### src/rtl/reaction_multi_timer_pkg.sv
// Shared definitions for the multi-player reaction timer: FSM state codes,
// LFSR constants and width helpers.
package reaction_pkg;

    typedef enum logic [1:0] {
        IDLE   = 2'd0,
        ARM    = 2'd1,
        GO     = 2'd2,
        RESULT = 2'd3
    } state_t;

    // 16-bit Fibonacci LFSR, polynomial x^16 + x^14 + x^13 + x^11 + 1
    localparam logic [15:0] SEED     = 16'hACE1;
    localparam logic [15:0] TAP_MASK = 16'hB400;

    // Ceiling log2; clog2(0) = clog2(1) = 0
    function automatic int unsigned clog2(input int unsigned value);
        int unsigned r;
        r = 0;
        while ((64'd1 << r) < 64'(value)) r++;
        return r;
    endfunction

    // Index width for n players, never narrower than one bit
    function automatic int unsigned win_width(input int unsigned n);
        return (n <= 1) ? 1 : clog2(n);
    endfunction

endpackage

### src/rtl/reaction_multi_timer_ms_tick_gen.sv
// Millisecond prescaler: emits a one-cycle tick every CYCLES clocks, with a
// synchronous clear that restarts the count from zero.
module ms_tick_gen
    import reaction_pkg::*;
#(
    parameter int unsigned CYCLES = 10_000
) (
    input  logic clk,
    input  logic rst_n,
    input  logic clear_i,
    output logic tick_o
);

    localparam int unsigned     CNT_W = (CYCLES <= 1) ? 1 : clog2(CYCLES);
    localparam logic [CNT_W-1:0] LAST = CNT_W'(CYCLES - 1);

    logic [CNT_W-1:0] cnt;

    // Prescaler counter: wraps after LAST, restarts on clear
    always_ff @(posedge clk or negedge rst_n) begin
        if (!rst_n) begin
            cnt <= '0;
        end else if (clear_i || cnt == LAST) begin
            cnt <= '0;
        end else begin
            cnt <= cnt + CNT_W'(1);
        end
    end

    assign tick_o = (cnt == LAST);

endmodule

### src/rtl/reaction_multi_timer.sv
// N-player reaction timer: random pre-go delay, per-player ms timing of the
// first press, false-start detection, winner/tie selection and best-time record.
module reaction_multi_timer
    import reaction_pkg::*;
#(
    parameter int unsigned NUM_PLAYERS     = 2,
    parameter int unsigned CLK_HZ          = 10_000_000,
    parameter int unsigned TIME_W          = 14,
    parameter int unsigned TIMEOUT_MS      = 9999,
    parameter int unsigned DELAY_MIN_MS    = 1000,
    parameter int unsigned DELAY_SPAN_LOG2 = 11
) (
    input  logic                                  clk,
    input  logic                                  rst_n,
    input  logic                                  start_i,
    input  logic [NUM_PLAYERS-1:0]                react_i,
    output logic                                  led_o,
    output logic [1:0]                            state_o,
    output logic                                  done_o,
    output logic                                  winner_valid_o,
    output logic [win_width(NUM_PLAYERS)-1:0]     winner_o,
    output logic                                  tie_o,
    output logic [NUM_PLAYERS-1:0]                false_start_o,
    output logic [NUM_PLAYERS*TIME_W-1:0]         time_o,
    output logic [TIME_W-1:0]                     best_o,
    output logic                                  best_valid_o
);

    localparam int unsigned       WIN_W     = win_width(NUM_PLAYERS);
    localparam logic [TIME_W-1:0] T_MAX     = TIME_W'(TIMEOUT_MS);
    localparam logic [TIME_W-1:0] T_LAST    = TIME_W'(TIMEOUT_MS - 1);
    localparam logic [15:0]       SPAN_MASK = 16'((64'd1 << DELAY_SPAN_LOG2) - 64'd1);

    state_t                   state, state_nxt;
    logic                     start_q;
    logic [NUM_PLAYERS-1:0]   react_q;
    logic                     start_ev;
    logic [NUM_PLAYERS-1:0]   react_ev;
    logic [15:0]              lfsr;
    logic                     tick;
    logic                     round_start;
    logic [TIME_W-1:0]        delay_load;
    logic [TIME_W-1:0]        delay_cnt;
    logic [TIME_W-1:0]        ms_cnt;
    logic [TIME_W-1:0]        win_time;
    logic [TIME_W-1:0]        best_q;
    logic [NUM_PLAYERS-1:0]   fs_q;
    logic [NUM_PLAYERS-1:0]   latched_q;
    logic [NUM_PLAYERS-1:0]   arm_flags;
    logic [NUM_PLAYERS-1:0]   latch_ev;
    logic [TIME_W-1:0]        times_q [NUM_PLAYERS];
    logic                     win_valid_q;
    logic                     tie_q;
    logic                     best_valid_q;
    logic                     done_q;
    logic [WIN_W-1:0]         win_idx_q;
    logic [WIN_W-1:0]         first_idx;
    logic                     multi_latch;
    logic                     any_latch;
    logic                     all_done;
    logic                     timeout_hit;

    ms_tick_gen #(
        .CYCLES (CLK_HZ / 1000)
    ) u_tick (
        .clk     (clk),
        .rst_n   (rst_n),
        .clear_i (round_start),
        .tick_o  (tick)
    );

    // Button history; reset high so a button held through reset gives no edge
    always_ff @(posedge clk or negedge rst_n) begin
        if (!rst_n) begin
            start_q <= 1'b1;
            react_q <= '1;
        end else begin
            start_q <= start_i;
            react_q <= react_i;
        end
    end

    assign start_ev = start_i & ~start_q;
    assign react_ev = react_i & ~react_q;

    // Free-running LFSR supplying the random part of the pre-go delay
    always_ff @(posedge clk or negedge rst_n) begin
        if (!rst_n) begin
            lfsr <= SEED;
        end else begin
            lfsr <= {lfsr[14:0], ^(lfsr & TAP_MASK)};
        end
    end

    // Round-control helpers: eligible latches, winner pick, end conditions
    always_comb begin
        round_start = start_ev && (state == IDLE || state == RESULT);
        delay_load  = TIME_W'(DELAY_MIN_MS) + TIME_W'(lfsr & SPAN_MASK);
        arm_flags   = fs_q | react_ev;
        latch_ev    = react_ev & ~fs_q & ~latched_q;
        all_done    = &(fs_q | latched_q | latch_ev);
        timeout_hit = tick && (ms_cnt == T_LAST);
        first_idx   = '0;
        multi_latch = 1'b0;
        any_latch   = 1'b0;
        for (int unsigned i = 0; i < NUM_PLAYERS; i++) begin
            if (latch_ev[i]) begin
                if (!any_latch) first_idx = WIN_W'(i);
                else            multi_latch = 1'b1;
                any_latch = 1'b1;
            end
        end
    end

    // FSM state register
    always_ff @(posedge clk or negedge rst_n) begin
        if (!rst_n) state <= IDLE;
        else        state <= state_nxt;
    end

    // FSM next-state logic; an all-flagged field ends the round before GO
    always_comb begin
        state_nxt = state;
        case (state)
            IDLE, RESULT: if (start_ev) state_nxt = ARM;
            ARM: begin
                if (&arm_flags)                      state_nxt = RESULT;
                else if (tick && delay_cnt == '0)    state_nxt = GO;
            end
            GO:  if (all_done || timeout_hit)        state_nxt = RESULT;
            default:                                 state_nxt = IDLE;
        endcase
    end

    // FSM outputs
    always_comb begin
        led_o   = (state == GO);
        state_o = state;
    end

    // Round datapath: delay/ms counters, flags, latched times, winner
    always_ff @(posedge clk or negedge rst_n) begin
        if (!rst_n) begin
            delay_cnt   <= '0;
            ms_cnt      <= '0;
            fs_q        <= '0;
            latched_q   <= '0;
            win_valid_q <= 1'b0;
            tie_q       <= 1'b0;
            win_idx_q   <= '0;
            win_time    <= '0;
            for (int unsigned i = 0; i < NUM_PLAYERS; i++) times_q[i] <= '0;
        end else if (round_start) begin
            delay_cnt   <= delay_load;
            ms_cnt      <= '0;
            fs_q        <= '0;
            latched_q   <= '0;
            win_valid_q <= 1'b0;
            tie_q       <= 1'b0;
            win_idx_q   <= '0;
            win_time    <= '0;
            for (int unsigned i = 0; i < NUM_PLAYERS; i++) times_q[i] <= '0;
        end else if (state == ARM) begin
            fs_q <= arm_flags;
            for (int unsigned i = 0; i < NUM_PLAYERS; i++) begin
                if (react_ev[i]) times_q[i] <= T_MAX;
            end
            if (tick && delay_cnt != '0) delay_cnt <= delay_cnt - TIME_W'(1);
        end else if (state == GO) begin
            if (tick && ms_cnt != T_MAX) ms_cnt <= ms_cnt + TIME_W'(1);
            latched_q <= latched_q | latch_ev;
            for (int unsigned i = 0; i < NUM_PLAYERS; i++) begin
                if (latch_ev[i])
                    times_q[i] <= ms_cnt;
                else if (timeout_hit && !fs_q[i] && !latched_q[i])
                    times_q[i] <= T_MAX;
            end
            if (!win_valid_q && any_latch) begin
                win_valid_q <= 1'b1;
                win_idx_q   <= first_idx;
                tie_q       <= multi_latch;
                win_time    <= ms_cnt;
            end
        end
    end

    // Result entry pulse and best-time record, updated during the done cycle
    always_ff @(posedge clk or negedge rst_n) begin
        if (!rst_n) begin
            done_q       <= 1'b0;
            best_q       <= '0;
            best_valid_q <= 1'b0;
        end else begin
            done_q <= (state != RESULT) && (state_nxt == RESULT);
            if (done_q && win_valid_q && (!best_valid_q || win_time < best_q)) begin
                best_q       <= win_time;
                best_valid_q <= 1'b1;
            end
        end
    end

    // Pack per-player times onto the flat output bus
    always_comb begin
        time_o = '0;
        for (int unsigned i = 0; i < NUM_PLAYERS; i++) begin
            time_o[i*TIME_W +: TIME_W] = times_q[i];
        end
    end

    assign done_o         = done_q;
    assign winner_valid_o = win_valid_q;
    assign winner_o       = win_idx_q;
    assign tie_o          = tie_q;
    assign false_start_o  = fs_q;
    assign best_o         = best_q;
    assign best_valid_o   = best_valid_q;

endmodule

### config.mk
export PLATFORM = asap7
export DESIGN_NAME = reaction_multi_timer
export DESIGN_NICKNAME = d
export VERILOG_FILES = /design/src/rtl/reaction_multi_timer_pkg.sv /design/src/rtl/reaction_multi_timer_ms_tick_gen.sv /design/src/rtl/reaction_multi_timer.sv
export SDC_FILE = /design/constraint.sdc
export NUM_CORES = 1
export LEC_CHECK = 0
export BUFFER_PORTS_ARGS = -buffer_cell BUFx4_ASAP7_75t_R
export CAP_MARGIN = 5
export CORE_MARGIN = 2
export CORE_UTILIZATION = 50
export CORNER = TC
export CTS_CLUSTER_SIZE = 16
export DETAILED_ROUTE_END_ITERATION = 6
export GPL_TIMING_DRIVEN = 1
export PLACE_DENSITY = 0.76
export SLEW_MARGIN = 20
export SYNTH_ARGS = -nofsm -noshare
export SYNTH_HDL_FRONTEND = slang
export SYNTH_SLANG_ARGS = --single-unit
### constraint.sdc
# times in ps, capacitances in fF
create_clock -name clk -period 843 [get_ports clk]
set_input_delay 0 -clock clk [delete_from_list [all_inputs] [get_ports clk]]
set_output_delay 0 -clock clk [all_outputs]
set_load 1 [all_outputs]
### asap7_excerpts/config.mk
# From asap7/config.mk (excerpt)
# The design's config.mk overrides what is set with ?=.
export DONT_USE_CELLS          = *x1p*_ASAP7* *xp*_ASAP7*
export DONT_USE_CELLS          += SDF* ICG*
export PLACE_DENSITY ?= 0.60
export MIN_ROUTING_LAYER       ?= M2
export MIN_CLK_ROUTING_LAYER   ?= M4
export MAX_ROUTING_LAYER       ?= M7
### asap7_excerpts/tech.lef
# From asap7/lef/asap7_tech_1x_201209.lef (excerpt)
LAYER M1
  TYPE ROUTING ;
  DIRECTION VERTICAL ;
  PITCH 0.036 ;
  WIDTH 0.018 ;
END M1
LAYER M2
  TYPE ROUTING ;
  DIRECTION HORIZONTAL ;
  WIDTH 0.018 ;
  PITCH 0.045 0.036 ;
END M2
LAYER M3
  TYPE ROUTING ;
  DIRECTION VERTICAL ;
  PITCH 0.036 ;
  WIDTH 0.018 ;
END M3
LAYER M4
  TYPE ROUTING ;
  DIRECTION HORIZONTAL ;
  PITCH 0.048 ;
  WIDTH 0.024 ;
END M4
LAYER M5
  TYPE ROUTING ;
  DIRECTION VERTICAL ;
  PITCH 0.048 ;
  WIDTH 0.024 ;
END M5
LAYER M6
  TYPE ROUTING ;
  DIRECTION HORIZONTAL ;
  PITCH 0.064 ;
  WIDTH 0.032 ;
END M6
LAYER M7
  TYPE ROUTING ;
  DIRECTION VERTICAL ;
  PITCH 0.064 ;
  WIDTH 0.032 ;
  TYPE ROUTING ;
  DIRECTION VERTICAL ;
END M7
# From asap7/lef/asap7sc7p5t_28_R_1x_220121a.lef (excerpt)
SITE asap7sc7p5t
  CLASS CORE ;
  SIZE 0.054 BY 0.270 ;
END asap7sc7p5t
### asap7_excerpts/setRC.tcl
# From asap7/setRC.tcl (excerpt)
# kohm/um and fF/um, for estimates until the routed wires are extracted.
set_layer_rc -layer M2 -resistance 4.62311E-02 -capacitance 1.84542E-01
set_layer_rc -layer M3 -resistance 3.63251E-02 -capacitance 1.53955E-01
set_layer_rc -layer M4 -resistance 2.03083E-02 -capacitance 1.89434E-01
set_layer_rc -layer M5 -resistance 1.93005E-02 -capacitance 1.71593E-01
set_layer_rc -layer M6 -resistance 1.18619E-02 -capacitance 1.76146E-01
set_layer_rc -layer M7 -resistance 1.25311E-02 -capacitance 1.47030E-01
set_wire_rc -signal -resistance 3.23151E-02 -capacitance 1.73323E-01
set_wire_rc -clock -resistance 5.13971E-02 -capacitance 1.44549E-01
### asap7_excerpts/cells.lib
/* Excerpt of the cell library that the flow read, with its values unchanged. Cells: for some kinds
   of gate, the type with the most total area after synthesis (run 1). It also covers part of the
   worst setup path after synthesis (run 1). Delay tables are given for some arcs of that path.
   Units and nominal conditions, the same in each file, are given once. Everything else is left out.
   */
/* asap7/lib/NLDM/asap7sc7p5t_OA_RVT_TT_nldm_211120.lib.gz */
library (asap7sc7p5t_OA_RVT_TT_nldm_211120) {
  delay_model : table_lookup;
  capacitive_load_unit (1,ff);
  leakage_power_unit : "1pW";
  time_unit : "1ps";
  voltage_unit : "1V";
  input_threshold_pct_fall : 50;
  input_threshold_pct_rise : 50;
  nom_temperature : 25;
  nom_voltage : 0.7;
  output_threshold_pct_fall : 50;
  output_threshold_pct_rise : 50;
  slew_lower_threshold_pct_fall : 10;
  slew_lower_threshold_pct_rise : 10;
  slew_upper_threshold_pct_fall : 90;
  slew_upper_threshold_pct_rise : 90;
  operating_conditions (PVT_0P7V_25C) {
    process : 1;
    temperature : 25;
    voltage : 0.7;
  }
  lu_table_template (delay_template_7x7_x1) {
    variable_1 : input_net_transition;
    variable_2 : total_output_net_capacitance;
  }
  cell (OA31x2_ASAP7_75t_R) {
    area : 0.2187;
    pin (Y) {
      direction : output;
      function : "(A1 * B1) + (A2 * B1) + (A3 * B1)";
      timing () {
        related_pin : "A3";
        timing_sense : positive_unate;
        timing_type : combinational;
        cell_fall (delay_template_7x7_x1) {
          index_1 ("5, 10, 20, 40, 80, 160, 320");
          index_2 ("1.44, 2.88, 5.76, 11.52, 23.04, 46.08, 92.16");
          values ( \
            "23.706, 27.2426, 33.0449, 43.1883, 62.2422, 99.7718, 174.616", \
            "24.9254, 28.4735, 34.2911, 44.4402, 63.5191, 101.043, 175.896", \
            "27.7707, 31.3022, 37.1234, 47.2792, 66.3604, 103.889, 178.741", \
            "32.913, 36.5482, 42.4222, 52.6287, 71.7143, 109.238, 184.094", \
            "39.8161, 43.4719, 49.5325, 60.0361, 79.4489, 116.975, 191.829", \
            "49.0869, 53.0753, 59.3428, 69.8973, 89.2849, 127.247, 202.304", \
            "60.6513, 65.1446, 71.8343, 82.6539, 102.14, 139.596, 214.639" \
          );
        }
      }
    }
    pin (A1) {
      direction : input;
      capacitance : 0.881756;
      rise_capacitance : 0.865563;
      fall_capacitance : 0.881756;
    }
    pin (A2) {
      direction : input;
      capacitance : 0.886317;
      rise_capacitance : 0.871746;
      fall_capacitance : 0.886317;
    }
    pin (A3) {
      direction : input;
      capacitance : 1.06364;
      rise_capacitance : 1.06364;
      fall_capacitance : 1.06217;
    }
    pin (B1) {
      direction : input;
      capacitance : 0.5018;
      rise_capacitance : 0.5018;
      fall_capacitance : 0.494049;
    }
  }
  cell (OAI21x1_ASAP7_75t_R) {
    area : 0.11664;
    leakage_power () {
      value : 140.085;
    }
    pin (Y) {
      direction : output;
      function : "(!A1 * !A2) + (!B)";
    }
    pin (A1) {
      direction : input;
      capacitance : 1.1124;
      rise_capacitance : 1.1124;
      fall_capacitance : 1.09705;
    }
    pin (A2) {
      direction : input;
      capacitance : 0.952497;
      rise_capacitance : 0.952497;
      fall_capacitance : 0.952422;
    }
    pin (B) {
      direction : input;
      capacitance : 1.25069;
      rise_capacitance : 1.24855;
      fall_capacitance : 1.25069;
    }
  }
}
/* asap7/lib/NLDM/asap7sc7p5t_SEQ_RVT_TT_nldm_220123.lib */
library (asap7sc7p5t_SEQ_RVT_TT_nldm_220123) {
  cell (DFFASRHQNx1_ASAP7_75t_R) {
    area : 0.37908;
    leakage_power () {
      value : 288.555;
    }
    pin (QN) {
      direction : output;
      function : "IQN";
    }
    pin (CLK) {
      direction : input;
      capacitance : 0.462899;
      rise_capacitance : 0.462899;
      fall_capacitance : 0.461096;
    }
    pin (D) {
      direction : input;
      capacitance : 0.561679;
      rise_capacitance : 0.561679;
      fall_capacitance : 0.558755;
    }
    pin (RESETN) {
      direction : input;
      capacitance : 0.73979;
      rise_capacitance : 0.73979;
      fall_capacitance : 0.737324;
    }
    pin (SETN) {
      direction : input;
      capacitance : 1.07945;
      rise_capacitance : 1.07724;
      fall_capacitance : 1.07945;
    }
    ff (IQN,IQNN) {
      clear : "!SETN";
      clocked_on : "CLK";
      next_state : "!D";
      preset : "!RESETN";
    }
  }
}
/* asap7/lib/NLDM/asap7sc7p5t_SIMPLE_RVT_TT_nldm_211120.lib.gz */
library (asap7sc7p5t_SIMPLE_RVT_TT_nldm_211120) {
  lu_table_template (delay_template_7x7_x1) {
    variable_1 : input_net_transition;
    variable_2 : total_output_net_capacitance;
  }
  cell (AND2x4_ASAP7_75t_R) {
    area : 0.1458;
    pin (Y) {
      direction : output;
      function : "(A * B)";
      timing () {
        related_pin : "B";
        timing_sense : positive_unate;
        timing_type : combinational;
        cell_rise (delay_template_7x7_x1) {
          index_1 ("5, 10, 20, 40, 80, 160, 320");
          index_2 ("2.88, 5.76, 11.52, 23.04, 46.08, 92.16, 184.32");
          values ( \
            "18.6756, 22.2682, 28.5449, 40.2857, 63.2685, 109.031, 200.424", \
            "20.1789, 23.7591, 30.0405, 41.7883, 64.7817, 110.548, 201.936", \
            "23.3771, 26.9482, 33.2286, 44.9868, 67.9941, 113.772, 205.17", \
            "28.2726, 31.9331, 38.3142, 50.109, 73.11, 118.879, 210.289", \
            "34.775, 38.4717, 44.768, 56.6828, 79.77, 125.643, 216.998", \
            "43.2358, 47.1337, 53.5716, 65.3114, 88.4222, 134.665, 225.958", \
            "53.4335, 57.8262, 64.5998, 76.3532, 99.2799, 145.099, 236.736" \
          );
        }
      }
    }
    pin (A) {
      direction : input;
      capacitance : 1.02282;
      rise_capacitance : 1.02282;
      fall_capacitance : 1.00014;
    }
    pin (B) {
      direction : input;
      capacitance : 0.986417;
      rise_capacitance : 0.98545;
      fall_capacitance : 0.986417;
    }
  }
  cell (OR3x1_ASAP7_75t_R) {
    area : 0.08748;
    leakage_power () {
      value : 98.7865;
    }
    pin (Y) {
      direction : output;
      function : "(A) + (B) + (C)";
    }
    pin (A) {
      direction : input;
      capacitance : 0.591509;
      rise_capacitance : 0.591509;
      fall_capacitance : 0.589412;
    }
    pin (B) {
      direction : input;
      capacitance : 0.553062;
      rise_capacitance : 0.541743;
      fall_capacitance : 0.553062;
    }
    pin (C) {
      direction : input;
      capacitance : 0.553348;
      rise_capacitance : 0.540973;
      fall_capacitance : 0.553348;
    }
  }
  cell (OR5x1_ASAP7_75t_R) {
    area : 0.11664;
    pin (Y) {
      direction : output;
      function : "(A) + (B) + (C) + (D) + (E)";
      timing () {
        related_pin : "C";
        timing_sense : positive_unate;
        timing_type : combinational;
        cell_fall (delay_template_7x7_x1) {
          index_1 ("5, 10, 20, 40, 80, 160, 320");
          index_2 ("0.72, 1.44, 2.88, 5.76, 11.52, 23.04, 46.08");
          values ( \
            "43.0348, 47.5751, 54.8242, 66.6973, 87.219, 125.387, 200.241", \
            "44.1317, 48.6544, 55.9246, 67.7961, 88.3239, 126.508, 201.35", \
            "46.1618, 50.6988, 57.9767, 69.8347, 90.3825, 128.526, 203.373", \
            "50.0224, 54.5835, 61.8386, 73.7033, 94.2386, 132.428, 207.255", \
            "56.4011, 61.1034, 68.5777, 80.5696, 101.269, 139.418, 214.275", \
            "65.8652, 70.776, 78.4537, 90.8087, 111.851, 150.493, 225.353", \
            "80.3674, 85.7189, 93.9004, 106.673, 128.13, 166.921, 242.318" \
          );
        }
      }
    }
    pin (A) {
      direction : input;
      capacitance : 0.516661;
      rise_capacitance : 0.516661;
      fall_capacitance : 0.515297;
    }
    pin (B) {
      direction : input;
      capacitance : 0.469667;
      rise_capacitance : 0.458156;
      fall_capacitance : 0.469667;
    }
    pin (C) {
      direction : input;
      capacitance : 0.468006;
      rise_capacitance : 0.456165;
      fall_capacitance : 0.468006;
    }
    pin (D) {
      direction : input;
      capacitance : 0.468636;
      rise_capacitance : 0.457041;
      fall_capacitance : 0.468636;
    }
    pin (E) {
      direction : input;
      capacitance : 0.505944;
      rise_capacitance : 0.493509;
      fall_capacitance : 0.505944;
    }
  }
  cell (XNOR2x2_ASAP7_75t_R) {
    area : 0.16038;
    leakage_power () {
      value : 236.537;
    }
    pin (Y) {
      direction : output;
      function : "(A * B) + (!A * !B)";
    }
    pin (A) {
      direction : input;
      capacitance : 0.972655;
      rise_capacitance : 0.968393;
      fall_capacitance : 0.972655;
    }
    pin (B) {
      direction : input;
      capacitance : 0.940348;
      rise_capacitance : 0.940348;
      fall_capacitance : 0.83577;
    }
  }
}
Yosys cells after proc, flatten, opt, wreduce, memory -nomap -nowiden. Cells that the tools add are included.

Register bits after elaboration: 128. Input port bits: 5. Output and inout port bits: 52. Word-level logic and storage cells: 139.

Add/subtract/negate cells: 4. $lt $le $gt $ge: 1. Equal/unequal tests: 11. Mux-type cells: 49. Bitwise gates (word level): 12. Reductions and logical operators: 44.

Operators with widths (number): 14-bit two-way mux (18); 28-bit two-way mux (3); 14-bit by 1-bit adder with 14-bit output (second input constant) (2); 14-bit == test (second input constant) (2); 1-bit two-way mux (18); 2-bit two-way mux (9); 16-bit parity (1); 14-bit logical NOT (1); 14-bit < comparator (1); 14-bit != test (second input constant) (1); 14-bit nonzero test (1); 14-bit by 1-bit subtractor with 14-bit output (second input constant) (1); 1-bit logical AND (13); 10-bit by 11-bit adder with 12-bit output (first input constant) (1); 3-bit AND reduction (4); 2-bit nonzero test (5); 2-bit OR (4); 2-bit AND reduction (4); 4-bit nonzero test (2); 2-bit bitwise AND (3); 2-bit == test (second input constant) (3); 1-bit logical NOT (6); 3-bit by 2-bit != test with 1-bit output (second input constant) (2); 2-bit NOT (3); 10 further kinds (13).

Depth between registers and ports, before layout. Gate-level depths: netlist (run 1).

Depth in word-level cells: 11. Gate-level depth with buffers: 10. Gate-level depth less buffers: 8.

By module. A second synthesis (run 1) with hierarchy kept.

Cell total of the unflattened synthesis: 616. Area, all modules: 95.368 um2.

By module, submodules not included: reaction_multi_timer (instances 1, cells an instance 553, area an instance 85.133 um2, sequential area each 43.215 um2); ms_tick_gen (instances 1, cells an instance 63, area an instance 10.235 um2, sequential area each 5.307 um2).

Worst setup path before layout (run 1). OpenSTA, ideal clock, no wires.

Kind: register -> register. Start point: reg u_tick.cnt[0]. End point: reg ms_cnt[5]. Library setup time: 18.5 ps. Data arrival time: 354.1 ps. Required time: 824.5 ps. Path slack: 470.4 ps. Cell stages (with the launch flop): 9. Buffers on the path: 1. Clock period less this slack: 372.6 ps. Path through: DFFASRHQNx1 -> OR4x1 -> OR5x1 -> OA31x2 -> OR2x2 -> BUFx6f -> OR3x1 -> XOR2x2 -> AND2x4.

Cells in the longest elaborated chain, start to end: 4.

RTL lines: start, declared (line reaction_multi_timer_ms_tick_gen.sv:17) `logic [CNT_W-1:0] cnt;`; start signal, assigned (line reaction_multi_timer_ms_tick_gen.sv:26) `cnt <= cnt + CNT_W'(1);`; 14-bit == test (line reaction_multi_timer_ms_tick_gen.sv:30) `assign tick_o = (cnt == LAST);`; 1-bit logical AND (line reaction_multi_timer.sv:170) `if (tick && ms_cnt != T_MAX) ms_cnt <= ms_cnt + TIME_W'(1);`; 2-bit nonzero test (no source line); 3-bit AND reduction (no source line); end signal, assigned (line reaction_multi_timer.sv:170); end, declared (line reaction_multi_timer.sv:44) `logic [TIME_W-1:0] ms_cnt;`.

No other way between the ends. A chain may end at the register's enable or synchronous reset.

Worst setup path in the final report (run 1).
Start point: reg state[0], in the netlist state_o[0]. End point: reg times_q, in the netlist time_o[5].

Cells in the longest elaborated chain, start to end: 5. Elaborated cells on any way between the ends: 12. Classes of those cells: eq/ne (4); mux (2); reduce/logical (6).

RTL lines: start, declared (line reaction_multi_timer.sv:34) `state_t state, state_nxt;`; start signal, assigned (line reaction_multi_timer.sv:118) `else state <= state_nxt;`; 2-bit == test / 2-bit logical NOT (equally long branches) (line reaction_multi_timer.sv:97) `round_start = start_ev && (state == IDLE || state == RESULT);`; 1-bit logical OR (line reaction_multi_timer.sv:97); 1-bit logical AND (line reaction_multi_timer.sv:97); 3-bit by 2-bit != test with 1-bit output (no source line) (tied with other cells); 3-bit AND reduction (no source line); end signal, assigned by index (line reaction_multi_timer.sv:174) `times_q[i] <= ms_cnt;`; end, declared (line reaction_multi_timer.sv:51) `logic [TIME_W-1:0] times_q [NUM_PLAYERS];`.

Several ways; a longest one is shown, not always the timed one.

Cells and area after synthesis (run 1), for the excerpt's cell types.
Instances and area: DFFASRHQNx1 (number 128, total area 48.522 um2); OR3x1 (number 61, total area 5.336 um2); XNOR2x2 (number 28, total area 4.491 um2); OAI21x1 (number 35, total area 4.082 um2); AND2x4 (number 2, total area 0.292 um2); OA31x2 (number 1, total area 0.219 um2); OR5x1 (number 1, total area 0.117 um2); types not in the excerpt (33) (number 364, total area 32.382 um2); all cells (number 620, total area 95.441 um2).

Cell delays on the worst setup path before layout (run 1). OpenSTA, ideal clock, no wires.

Kind: register -> register. Clock arrival at the launching flip-flop: 0.0 ps.

Arc by arc: DFFASRHQNx1 (timing arc CLK to QN, edges rise to fall, input transition 0.0 ps, load capacitance 3.49 fF, cell delay 68.3 ps); OR4x1 (timing arc C to Y, edges fall to fall, input transition 42.0 ps, load capacitance 3.48 fF, cell delay 56.2 ps); OR5x1 (timing arc C to Y, edges fall to fall, input transition 32.7 ps, load capacitance 3.66 fF, cell delay 63.6 ps); OA31x2 (timing arc A3 to Y, edges fall to fall, input transition 36.6 ps, load capacitance 1.07 fF, cell delay 31.1 ps); OR2x2 (timing arc B to Y, edges fall to fall, input transition 12.1 ps, load capacitance 2.89 fF, cell delay 28.2 ps); BUFx6f (timing arc A to Y, edges fall to fall, input transition 16.1 ps, load capacitance 7.66 fF, cell delay 23.3 ps); OR3x1 (timing arc C to Y, edges fall to fall, input transition 13.5 ps, load capacitance 0.96 fF, cell delay 31.0 ps); XOR2x2 (timing arc B to Y, edges fall to rise, input transition 13.9 ps, load capacitance 0.99 fF, cell delay 34.4 ps); AND2x4 (timing arc B to Y, edges rise to rise, input transition 11.5 ps, load capacitance 0.56 fF, cell delay 17.8 ps).

Data arrival time: 354.1 ps. Required time: 824.5 ps. Path slack: 470.4 ps.

==> flow_metrics.env, run 1 <==
export IMPL_synth_compound_area_share_pct=16.5
export IMPL_synth_xor_area_share_pct=7.10
export IMPL_tightestPinTransition_ps=192
export IMPL_maxCapViolCount=0
export IMPL_cts_tree="done"
export IMPL_utilization_pct=61.6
export IMPL_wl_mm=1.83
export IMPL_grt_use_total_pct=7.15
export IMPL_grt_pass1_vias=5921
export IMPL_ctsHoldBuffers=21
export IMPL_clockPowerShare_pct=37.5
export IMPL_die_area_um2=317
export IMPL_dr_total_vias=6363
export IMPL_yosysTopAreaCell="DFFASRHQNx1"
export IMPL_power_internal_mw=0.352
export IMPL_synth_distinct_cells=40
export IMPL_clkTransAtPathRegs_ps=14
export IMPL_dp_hpwl_mm=1.28
export IMPL_die_width_um=17.8
export IMPL_setup_viol=0
export IMPL_yosys_area_share_simple_pct=18.2
export IMPL_syn_area_per_cell_um2=0.154
export IMPL_die_y_um=17.8
export IMPL_rsz0062_at_grt="no"
export IMPL_fin_worst_skew_ps=6.99
export IMPL_grt_pass1_wl_mm=2.98
export IMPL_finalCritPeriodShare_pct=52.6
export IMPL_grt_max_degree=72
export IMPL_routabilityCongestion=0.567
export IMPL_synthFlopType="DFFASRHQNx1"
export IMPL_endpoint="time_o[5]"
export IMPL_synth_comb_area_leader="simple AND/OR/NAND/NOR gates"
export IMPL_drive_above_1_share_pct=27.9
export IMPL_end_kind="flip-flop"
export IMPL_clkSinkCount=128
export IMPL_outcome="finished clean"
export IMPL_areaGrowthSynthToFinish_pct=19.6
export IMPL_avgViaCountPerCell=6.86
export IMPL_root_buffer="BUFx4"
export IMPL_r2r_cells=6
export IMPL_drc=0
export IMPL_setup_slack_ps=400
export IMPL_layout_nets=821
export IMPL_worstPathArrival_ps=504
export IMPL_gr_total_overflow=0
export IMPL_cts_max_level=4
export IMPL_io_buffers=56
export IMPL_r2r_start="state_o[0]"
export IMPL_cp_data_required_time_ps=904
export IMPL_drtAntennaViolNets=0
export IMPL_core_area_um2=185
export IMPL_netSwitchingFraction_pct=31.3
export IMPL_power_leakage_nw=88.1
export IMPL_critPathKind="flip-flop to flip-flop"
export IMPL_synth_seq_area_share_pct=50.8
export IMPL_r2r_end="time_o[5]"
export IMPL_ir_drop_mv=1.68
export IMPL_antenna_cells=0
export IMPL_setup_worst_path_start_class="flip-flop"
export IMPL_yosys_warnings=1
export IMPL_cp_max_fo=40
export IMPL_r2r_slack_ps=400
export IMPL_cts_made_buffers=17
export IMPL_clockBufferDepth=2
export IMPL_n_fill_cell=875
export IMPL_m3WireLength_um=935
export IMPL_worstSkewPairLatency_ps=85
export IMPL_maxSlewHeadroom_pct=40.1
export IMPL_synth_seq_cells=128
export IMPL_cts_setup_buffers=0
export IMPL_finalSetupTns_ps=0
export IMPL_period_needed_ps=443
export IMPL_whs_path_depth=6
export IMPL_yosysTopAreaCellShare_pct=50.8
export IMPL_powerDensity_mw_per_mm2=4490
export IMPL_wl_per_cell_um=1.97
export IMPL_p_comb_share_pct=27.4
export IMPL_m2_length_um=658
export IMPL_synthCells=620
export IMPL_synth_adder_area_share_pct=0.137
export IMPL_hold_viol_final=0
export IMPL_synthArstFlopShare_pct=100
export IMPL_slew_viol_final=0
export IMPL_pwr_share_seq_pct=35.0
export IMPL_fmax_mhz=2260
export IMPL_switching_power_mw=0.160
export IMPL_syn_area_um2=95.4
export IMPL_ys_top_cells_by_area="DFFASRHQNx1 51%, OR3x1 5.6%, XNOR2x2 4.7%"
export IMPL_fp_row_count=50
export IMPL_drt_iter0_drc=181
export IMPL_worstSetupStartpoint="state_o[0]"
export IMPL_drtPass1Iterations=4
export IMPL_start_util_pct=51.5
export IMPL_hold_path_class="primary input to flip-flop"
export IMPL_pre_cts_ws_ps=401
export IMPL_route_m4_wl_um=199
export IMPL_pin_count=57
[power groups by stage]
stage	Combinational, mW	Sequential [mW]	Clock (mW)
global route	0.149	0.181	0.201
floorplan	0.104	0.177	0
detailed placement	0.139	0.182	0
global placement	0.137	0.182	0
CTS	0.142	0.180	0.194
finish	0.140	0.180	0.192
[layout by cell type, fill, tap and decap left out, drive strengths merged]
cell type	n
DFFASRHQN	128
TIEHI	128
BUF	109
INV	97
OR3	61
OAI21	35
AND2	35
AO21	32
XNOR2	30
AND3	27
OA21	24
NAND2	21
AOI211	16
NOR2	13
AND4	12
XOR2	12
OR4	8
AND5	7
OR2	5
AO32	5
AOI22	5
AOI21	4
AO22	4
OA211	3
OR5	1
OA31	1
AO33	1
OAI22	1
AO221	1
MAJ	1
AO211	1
[per-stage QoR]
| stage | cells | area [um2] | hold slack, ps | total power [mW] |
|---|---|---|---|---|
| 6_report | 928 | 114 | 10.4 | 0.513 |
| 5_1_grt | 928 | 114 | 8.48 | 0.531 |
| 4_1_cts | 927 | 114 | 0.744 | 0.515 |
| 2_1_floorplan | 747 | 101 | -26.7 | 0.281 |
| 3_5_place_dp | 875 | 107 | 14.1 | 0.321 |
| 3_3_place_gp | 875 | 107 | 13.9 | 0.318 |
[Yosys cell counts (6+ instances only)]
master and n:
INVx1 92, NOR2x1 12, BUFx6f 6, AO21x1 27, XNOR2x2 28, AND4x1 12, XOR2x2 11, AND3x1 26
BUFx2 20, AND2x2 33, OR3x1 61, AND5x1 7, AOI211x1 16, DFFASRHQNx1 128, OA21x2 24, NAND2x1 21
OR4x1 8, OAI21x1 35
[layer usage]
layer	vias to the layer above	share of wire, %	track usage, %
M2	3557	36	16.3
M5	0	2.2	1.93
M7	-	0	0
M6	0	0	0
M3	414	51	14.4
M1	2337	-	-
M4	55	11	2.22
[registers in the layout (all words and copies together), names as in the netlist]
register        flops
tie_o               1
latched_q           2
winner_valid_o      1
win_time           14
start_q             1
react_q             2
false_start_o       2
delay_cnt          14
ms_cnt             14
lfsr               16
winner_o            1
time_o             28
done_o              1
best_valid_o        1
state_o             2
u_tick.cnt         14
best_o             14
[cells by family (layout without fill, tap and decap cells)]
kind of cell / count (synthesis) / count (layout)
flip-flops: 128 / 128
AO/OA/AOI/OAI: 133 / 133
buffers and inverters: 125 / 206
adder cells (fa/ha/maj): 1 / 1
other: 1 / 128
AND/OR/NAND/NOR: 190 / 190
XOR/XNOR: 42 / 42
[layout make-up]
cell class                 instances  area [um2]  area share, %
sequential                       128        48.5           42.5
multi-input combinational        366        40.0           35.0
timing repair buffer              80        7.60           6.65
tie                              128        5.60           4.90
clock buffer                      29        5.18           4.53
inverter                          95        4.20           3.68
tap                              100        2.92           2.55
clock inverter                     2       0.146          0.128
[worst min-delay path by stage]
stage	end	slack, ps	from
global placement	start_q	14	start_i
detailed placement	start_q	14	start_i
CTS	react_q[0]	0.7	rst_n
global route	start_q	8	start_i
finish	start_q	10	start_i
floorplan	lfsr[0]	-27	rst_n
[critical path, stage by stage, from the launching register on]
cell and delay, ps:
DFFASRHQNx1 84, XOR2x2 48, OR2x2 73, AND2x2 41, AO32x1 94, INVx2 47, OAI21x1 21
Note: power is estimated with default switching activity, not from simulation.
==> run 2: changes to the inputs <==
==> constraint.sdc (replaced) <==
# times in ps, capacitances in fF
create_clock -name clk -period 410 [get_ports clk]
set_input_delay 0 -clock clk [delete_from_list [all_inputs] [get_ports clk]]
set_output_delay 0 -clock clk [all_outputs]
set_load 1 [all_outputs]
==> flow_metrics.env, run 2 (same netlist as run 1, synthesis figures left out) <==
export IMPL_wl_per_cell_um=1.97
export IMPL_fmax_mhz=2550
export IMPL_r2r_cells=8
export IMPL_largest_reg_flops=28
export IMPL_drc=0
export IMPL_gr_total_overflow=0
export IMPL_fin_worst_skew_ps=5.94
export IMPL_finalSetupTns_ps=0
export IMPL_areaGrowthSynthToFinish_pct=21.6
export IMPL_die_width_um=17.8
export IMPL_grt_use_total_pct=7.27
export IMPL_io_buffers=56
export IMPL_drive_above_1_share_pct=29.8
export IMPL_avgViaCountPerCell=6.79
export IMPL_tightestPinTransition_ps=208
export IMPL_grt_pass1_wl_mm=3.04
export IMPL_outcome="finished clean"
export IMPL_die_y_um=17.8
export IMPL_grt_pass1_vias=6043
export IMPL_drtPass1Iterations=4
export IMPL_maxSlewHeadroom_pct=35.0
export IMPL_worstPathArrival_ps=455
export IMPL_dr_total_vias=6453
export IMPL_finalPower_mw=1.06
export IMPL_n_fill_cell=896
export IMPL_cp_data_required_time_ps=473
export IMPL_critPathKind="flip-flop to flip-flop"
export IMPL_setup_worst_path_start_class="flip-flop"
export IMPL_pre_cts_ws_ps=26.6
export IMPL_pin_count=57
export IMPL_start_util_pct=51.5
export IMPL_multi_input_area_um2=40.0
export IMPL_end_kind="flip-flop"
export IMPL_crit_buf_inv=1
export IMPL_ir_drop_mv=2.85
export IMPL_r2r_slack_ps=18
export IMPL_slew_viol_final=0
export IMPL_drt_iter0_drc=205
export IMPL_regArea_um2=48.5
export IMPL_routabilityCongestion=0.570
export IMPL_hold_viol_final=0
export IMPL_setup_slack_ps=18.4
export IMPL_r2r_end="time_o[8]"
export IMPL_cts_made_buffers=17
export IMPL_period_needed_ps=392
export IMPL_cts_max_level=4
export IMPL_cp_max_fo=15
export IMPL_fp_row_count=50
export IMPL_finalCritPeriodShare_pct=95.5
export IMPL_cts_setup_buffers=0
export IMPL_final_area_um2=116
export IMPL_dp_hpwl_mm=1.36
export IMPL_drtAntennaViolNets=0
export IMPL_core_area_um2=185
export IMPL_timing_hold_ws_ps=11.8
export IMPL_worstSkewPairLatency_ps=84
export IMPL_hold_path_class="primary input to asynchronous set/reset pin"
export IMPL_cts_tree="done"
export IMPL_layout_nets=843
export IMPL_maxCapViolCount=0
export IMPL_slowest_stage="DFFASRHQNx1"
export IMPL_powerDensity_mw_per_mm2=9160
export IMPL_crit_chain="OR4x1, OR5x1, NOR2x2, NAND2x1, AO32x1, BUFx3, AOI211x1, AO21x1"
export IMPL_power_leakage_nw=92.1
export IMPL_clkTransAtPathRegs_ps=15
export IMPL_rsz0062_at_grt="no"
export IMPL_place_inst=898
export IMPL_clockBufferDepth=2
export IMPL_root_buffer="BUFx4"
export IMPL_clkSinkCount=128
export IMPL_final_cell_mix="128 x DFFASRHQNx1, 128 x TIEHIx1, 92 x INVx1"
export IMPL_setup_viol=0
export IMPL_wl_mm=1.87
export IMPL_die_area_um2=317
export IMPL_utilization_pct=62.7
export IMPL_cp_top_family="simple AND/OR/NAND/NOR gates"
export IMPL_critical_path_max_stage_delay_ps=73
export IMPL_r2r_start="u_tick.cnt[1]"
export IMPL_place_area_um2=109
export IMPL_fin_cells=950
export IMPL_grt_max_degree=70
export IMPL_antenna_cells=0
==> run 2: power by group <==
group / internal (mW) / switching, mW
Combinational: 0.152 / 0.155
Clock: 0.254 / 0.140
Sequential: 0.326 / 0.0358
Total: 0.732 / 0.331
==> run 2: worst max-delay path by stage <==
stage,to,depth (start not counted),startpoint
2_1_floorplan,ms_cnt[5],8,u_tick.cnt[0]
4_1_cts,time_o[8],8,u_tick.cnt[1]
5_1_grt,time_o[8],8,u_tick.cnt[1]
6_report,time_o[8],8,u_tick.cnt[1]
3_3_place_gp,time_o[1],8,u_tick.cnt[1]
3_5_place_dp,time_o[8],8,u_tick.cnt[1]
==> run 2: repair_timing <==
item                                   in CTS  in global routing
gates resized for setup                     0                  0
endpoints found under the hold margin      64                  0
hold buffers                               21                  0
==> run 2: layout make-up <==
class / count / area share [%]
well taps: 100 / 2.51
tie cells: 128 / 4.82
clock buffers: 29 / 4.46
clock inverters: 2 / 0.126
flip-flops and latches: 128 / 41.8
repair buffers: 102 / 8.18
multi-input cells: 366 / 34.5
inverters: 95 / 3.62
==> run 2: metal layers <==
metal,up-vias,global-route usage (%),wire (um)
M7,-,0,0
M6,0,0,0
M5,0,1.91,44
M4,49,2.19,194
M3,444,15.5,993
M2,3580,15.7,639
M1,2380,-,-
==> run 2: worst reg2reg max path: cells and delay by family (launching register included) <==
family,cells,stage delay (ps)
buf+inv,1,48
flops,1,73
compound gates,3,98
simple gates,4,152
==> run 3: changes to the inputs <==
--- a/config.mk
+++ b/config.mk
@@ -13,6 +13,7 @@
 export CTS_CLUSTER_SIZE = 16
 export DETAILED_ROUTE_END_ITERATION = 6
 export GPL_TIMING_DRIVEN = 1
+export MAX_ROUTING_LAYER = M5
 export PLACE_DENSITY = 0.76
 export SLEW_MARGIN = 20
 export SYNTH_ARGS = -nofsm -noshare
==> flow_metrics.env, run 3 (same netlist as run 1, synthesis figures left out) <==
export IMPL_outcome="finished clean"
export IMPL_regArea_um2=48.5
export IMPL_pin_count=57
export IMPL_wl_per_cell_um=1.95
export IMPL_fin_worst_skew_ps=8.27
export IMPL_start_util_pct=51.5
export IMPL_cts_max_level=4
export IMPL_die_area_um2=317
export IMPL_maxCapViolCount=0
export IMPL_final_cell_mix="128 x DFFASRHQNx1, 128 x TIEHIx1, 92 x INVx1"
export IMPL_worstSkewPairLatency_ps=87
export IMPL_r2r_cells=8
export IMPL_hold_path_class="primary input to asynchronous set/reset pin"
export IMPL_r2r_start="u_tick.cnt[1]"
export IMPL_grt_pass1_wl_mm=3.03
export IMPL_layout_nets=842
export IMPL_n_fill_cell=876
export IMPL_hold_viol_final=0
export IMPL_areaGrowthSynthToFinish_pct=21.5
export IMPL_die_width_um=17.8
export IMPL_critical_path_max_stage_delay_ps=73
export IMPL_finalPower_mw=1.04
export IMPL_crit_buf_inv=1
export IMPL_setup_viol=0
export IMPL_core_area_um2=185
export IMPL_avgViaCountPerCell=6.76
export IMPL_multi_input_area_um2=40.0
export IMPL_critPathKind="flip-flop to flip-flop"
export IMPL_fmax_mhz=2520
export IMPL_drtAntennaViolNets=0
export IMPL_grt_pass1_vias=6043
export IMPL_dr_total_vias=6418
export IMPL_finalCritPeriodShare_pct=96.7
export IMPL_drtPass1Iterations=4
export IMPL_ir_drop_mv=3.71
export IMPL_drive_above_1_share_pct=29.8
export IMPL_die_y_um=17.8
export IMPL_slowest_stage="DFFASRHQNx1"
export IMPL_io_buffers=56
export IMPL_routabilityCongestion=0.623
export IMPL_fp_row_count=50
export IMPL_timing_hold_ws_ps=6.13
export IMPL_end_kind="flip-flop"
export IMPL_drc=0
export IMPL_gr_total_overflow=0
export IMPL_clockBufferDepth=2
export IMPL_cp_top_family="simple AND/OR/NAND/NOR gates"
export IMPL_clkSinkCount=128
export IMPL_r2r_end="time_o[8]"
export IMPL_tightestPinTransition_ps=203
export IMPL_power_leakage_nw=91.3
export IMPL_clkTransAtPathRegs_ps=16
export IMPL_cp_data_required_time_ps=474
export IMPL_powerDensity_mw_per_mm2=8940
export IMPL_period_needed_ps=396
export IMPL_finalSetupTns_ps=0
export IMPL_root_buffer="BUFx4"
export IMPL_worstPathArrival_ps=461
export IMPL_antenna_cells=0
export IMPL_maxSlewHeadroom_pct=36.4
export IMPL_drt_iter0_drc=201
export IMPL_slew_viol_final=0
export IMPL_cts_made_buffers=17
export IMPL_ctsResizeCount=0
export IMPL_grt_use_total_pct=9.51
export IMPL_cts_setup_buffers=0
export IMPL_crit_chain="OR4x1, OR5x1, NOR2x2, NAND2x1, AO32x1, BUFx3, AOI211x1, AO21x1"
export IMPL_wl_mm=1.86
export IMPL_cp_max_fo=15
export IMPL_cts_tree="done"
export IMPL_dp_hpwl_mm=1.37
export IMPL_rsz0062_at_grt="no"
export IMPL_r2r_slack_ps=14
export IMPL_largest_reg_flops=28
export IMPL_utilization_pct=62.6
export IMPL_grt_max_degree=70
export IMPL_setup_worst_path_start_class="flip-flop"
-- run 3: final cells by class --
cell class | instances | area share [%]
Tap cell | 100 | 2.51
Sequential cell | 128 | 41.8
Clock inverter | 13 | 1.45
Inverter | 95 | 3.62
Tie cell | 128 | 4.83
Multi-Input combinational cell | 366 | 34.5
Clock buffer | 19 | 3.14
Timing Repair Buffer | 101 | 8.12
-- run 3: routing by layer --
layer	wire [um]	track usage, %	part of all wire, %	up-vias
M1	-	-	-	2378
M3	980	15.4	53	400
M6	0	-	0	0
M7	0	-	0	-
M2	648	15.9	35	3593
M4	187	2.27	10	47
M5	40	1.86	2.2	0
-- run 3: power breakdown --
part           internal, mW  switching [mW]  leakage (nW)
registers             0.325          0.0363          19.4
clock network         0.201           0.168          6.94
logic                 0.152           0.155          65.0
total                 0.678           0.360          91.3
-- run 3: how the worst max path moves through the flow --
stage	startpoint	endpoint	depth (start not counted)
after floorplan	u_tick.cnt[0]	ms_cnt[5]	8
after global placement	u_tick.cnt[1]	time_o[1]	8
after detailed placement	u_tick.cnt[1]	time_o[10]	8
after CTS	u_tick.cnt[1]	time_o[10]	8
after global routing	u_tick.cnt[1]	time_o[10]	8
final	u_tick.cnt[1]	time_o[8]	8
-- run 3: timing repair --
item,in CTS,in global routing
hold endpoints to repair,69,0
setup endpoints to repair,0,0
hold buffers,20,0
-- run 3: metrics by stage --
step	instance area, um2	setup WS [ps]	cells
6_report	116	13.7	950
5_1_grt	116	1.51	950
4_1_cts	116	18.2	950
3_5_place_dp	109	21.8	898
3_3_place_gp	109	34.3	898
2_1_floorplan	101	37.4	747
-- run 3: worst reg2reg max path, stage by stage, from the launching register on --
cell	delay, ps
DFFASRHQNx1	73
OR4x1	46
OR5x1	63
NOR2x2	29
NAND2x1	18
AO32x1	56
BUFx3	48
AOI211x1	21
AO21x1	21
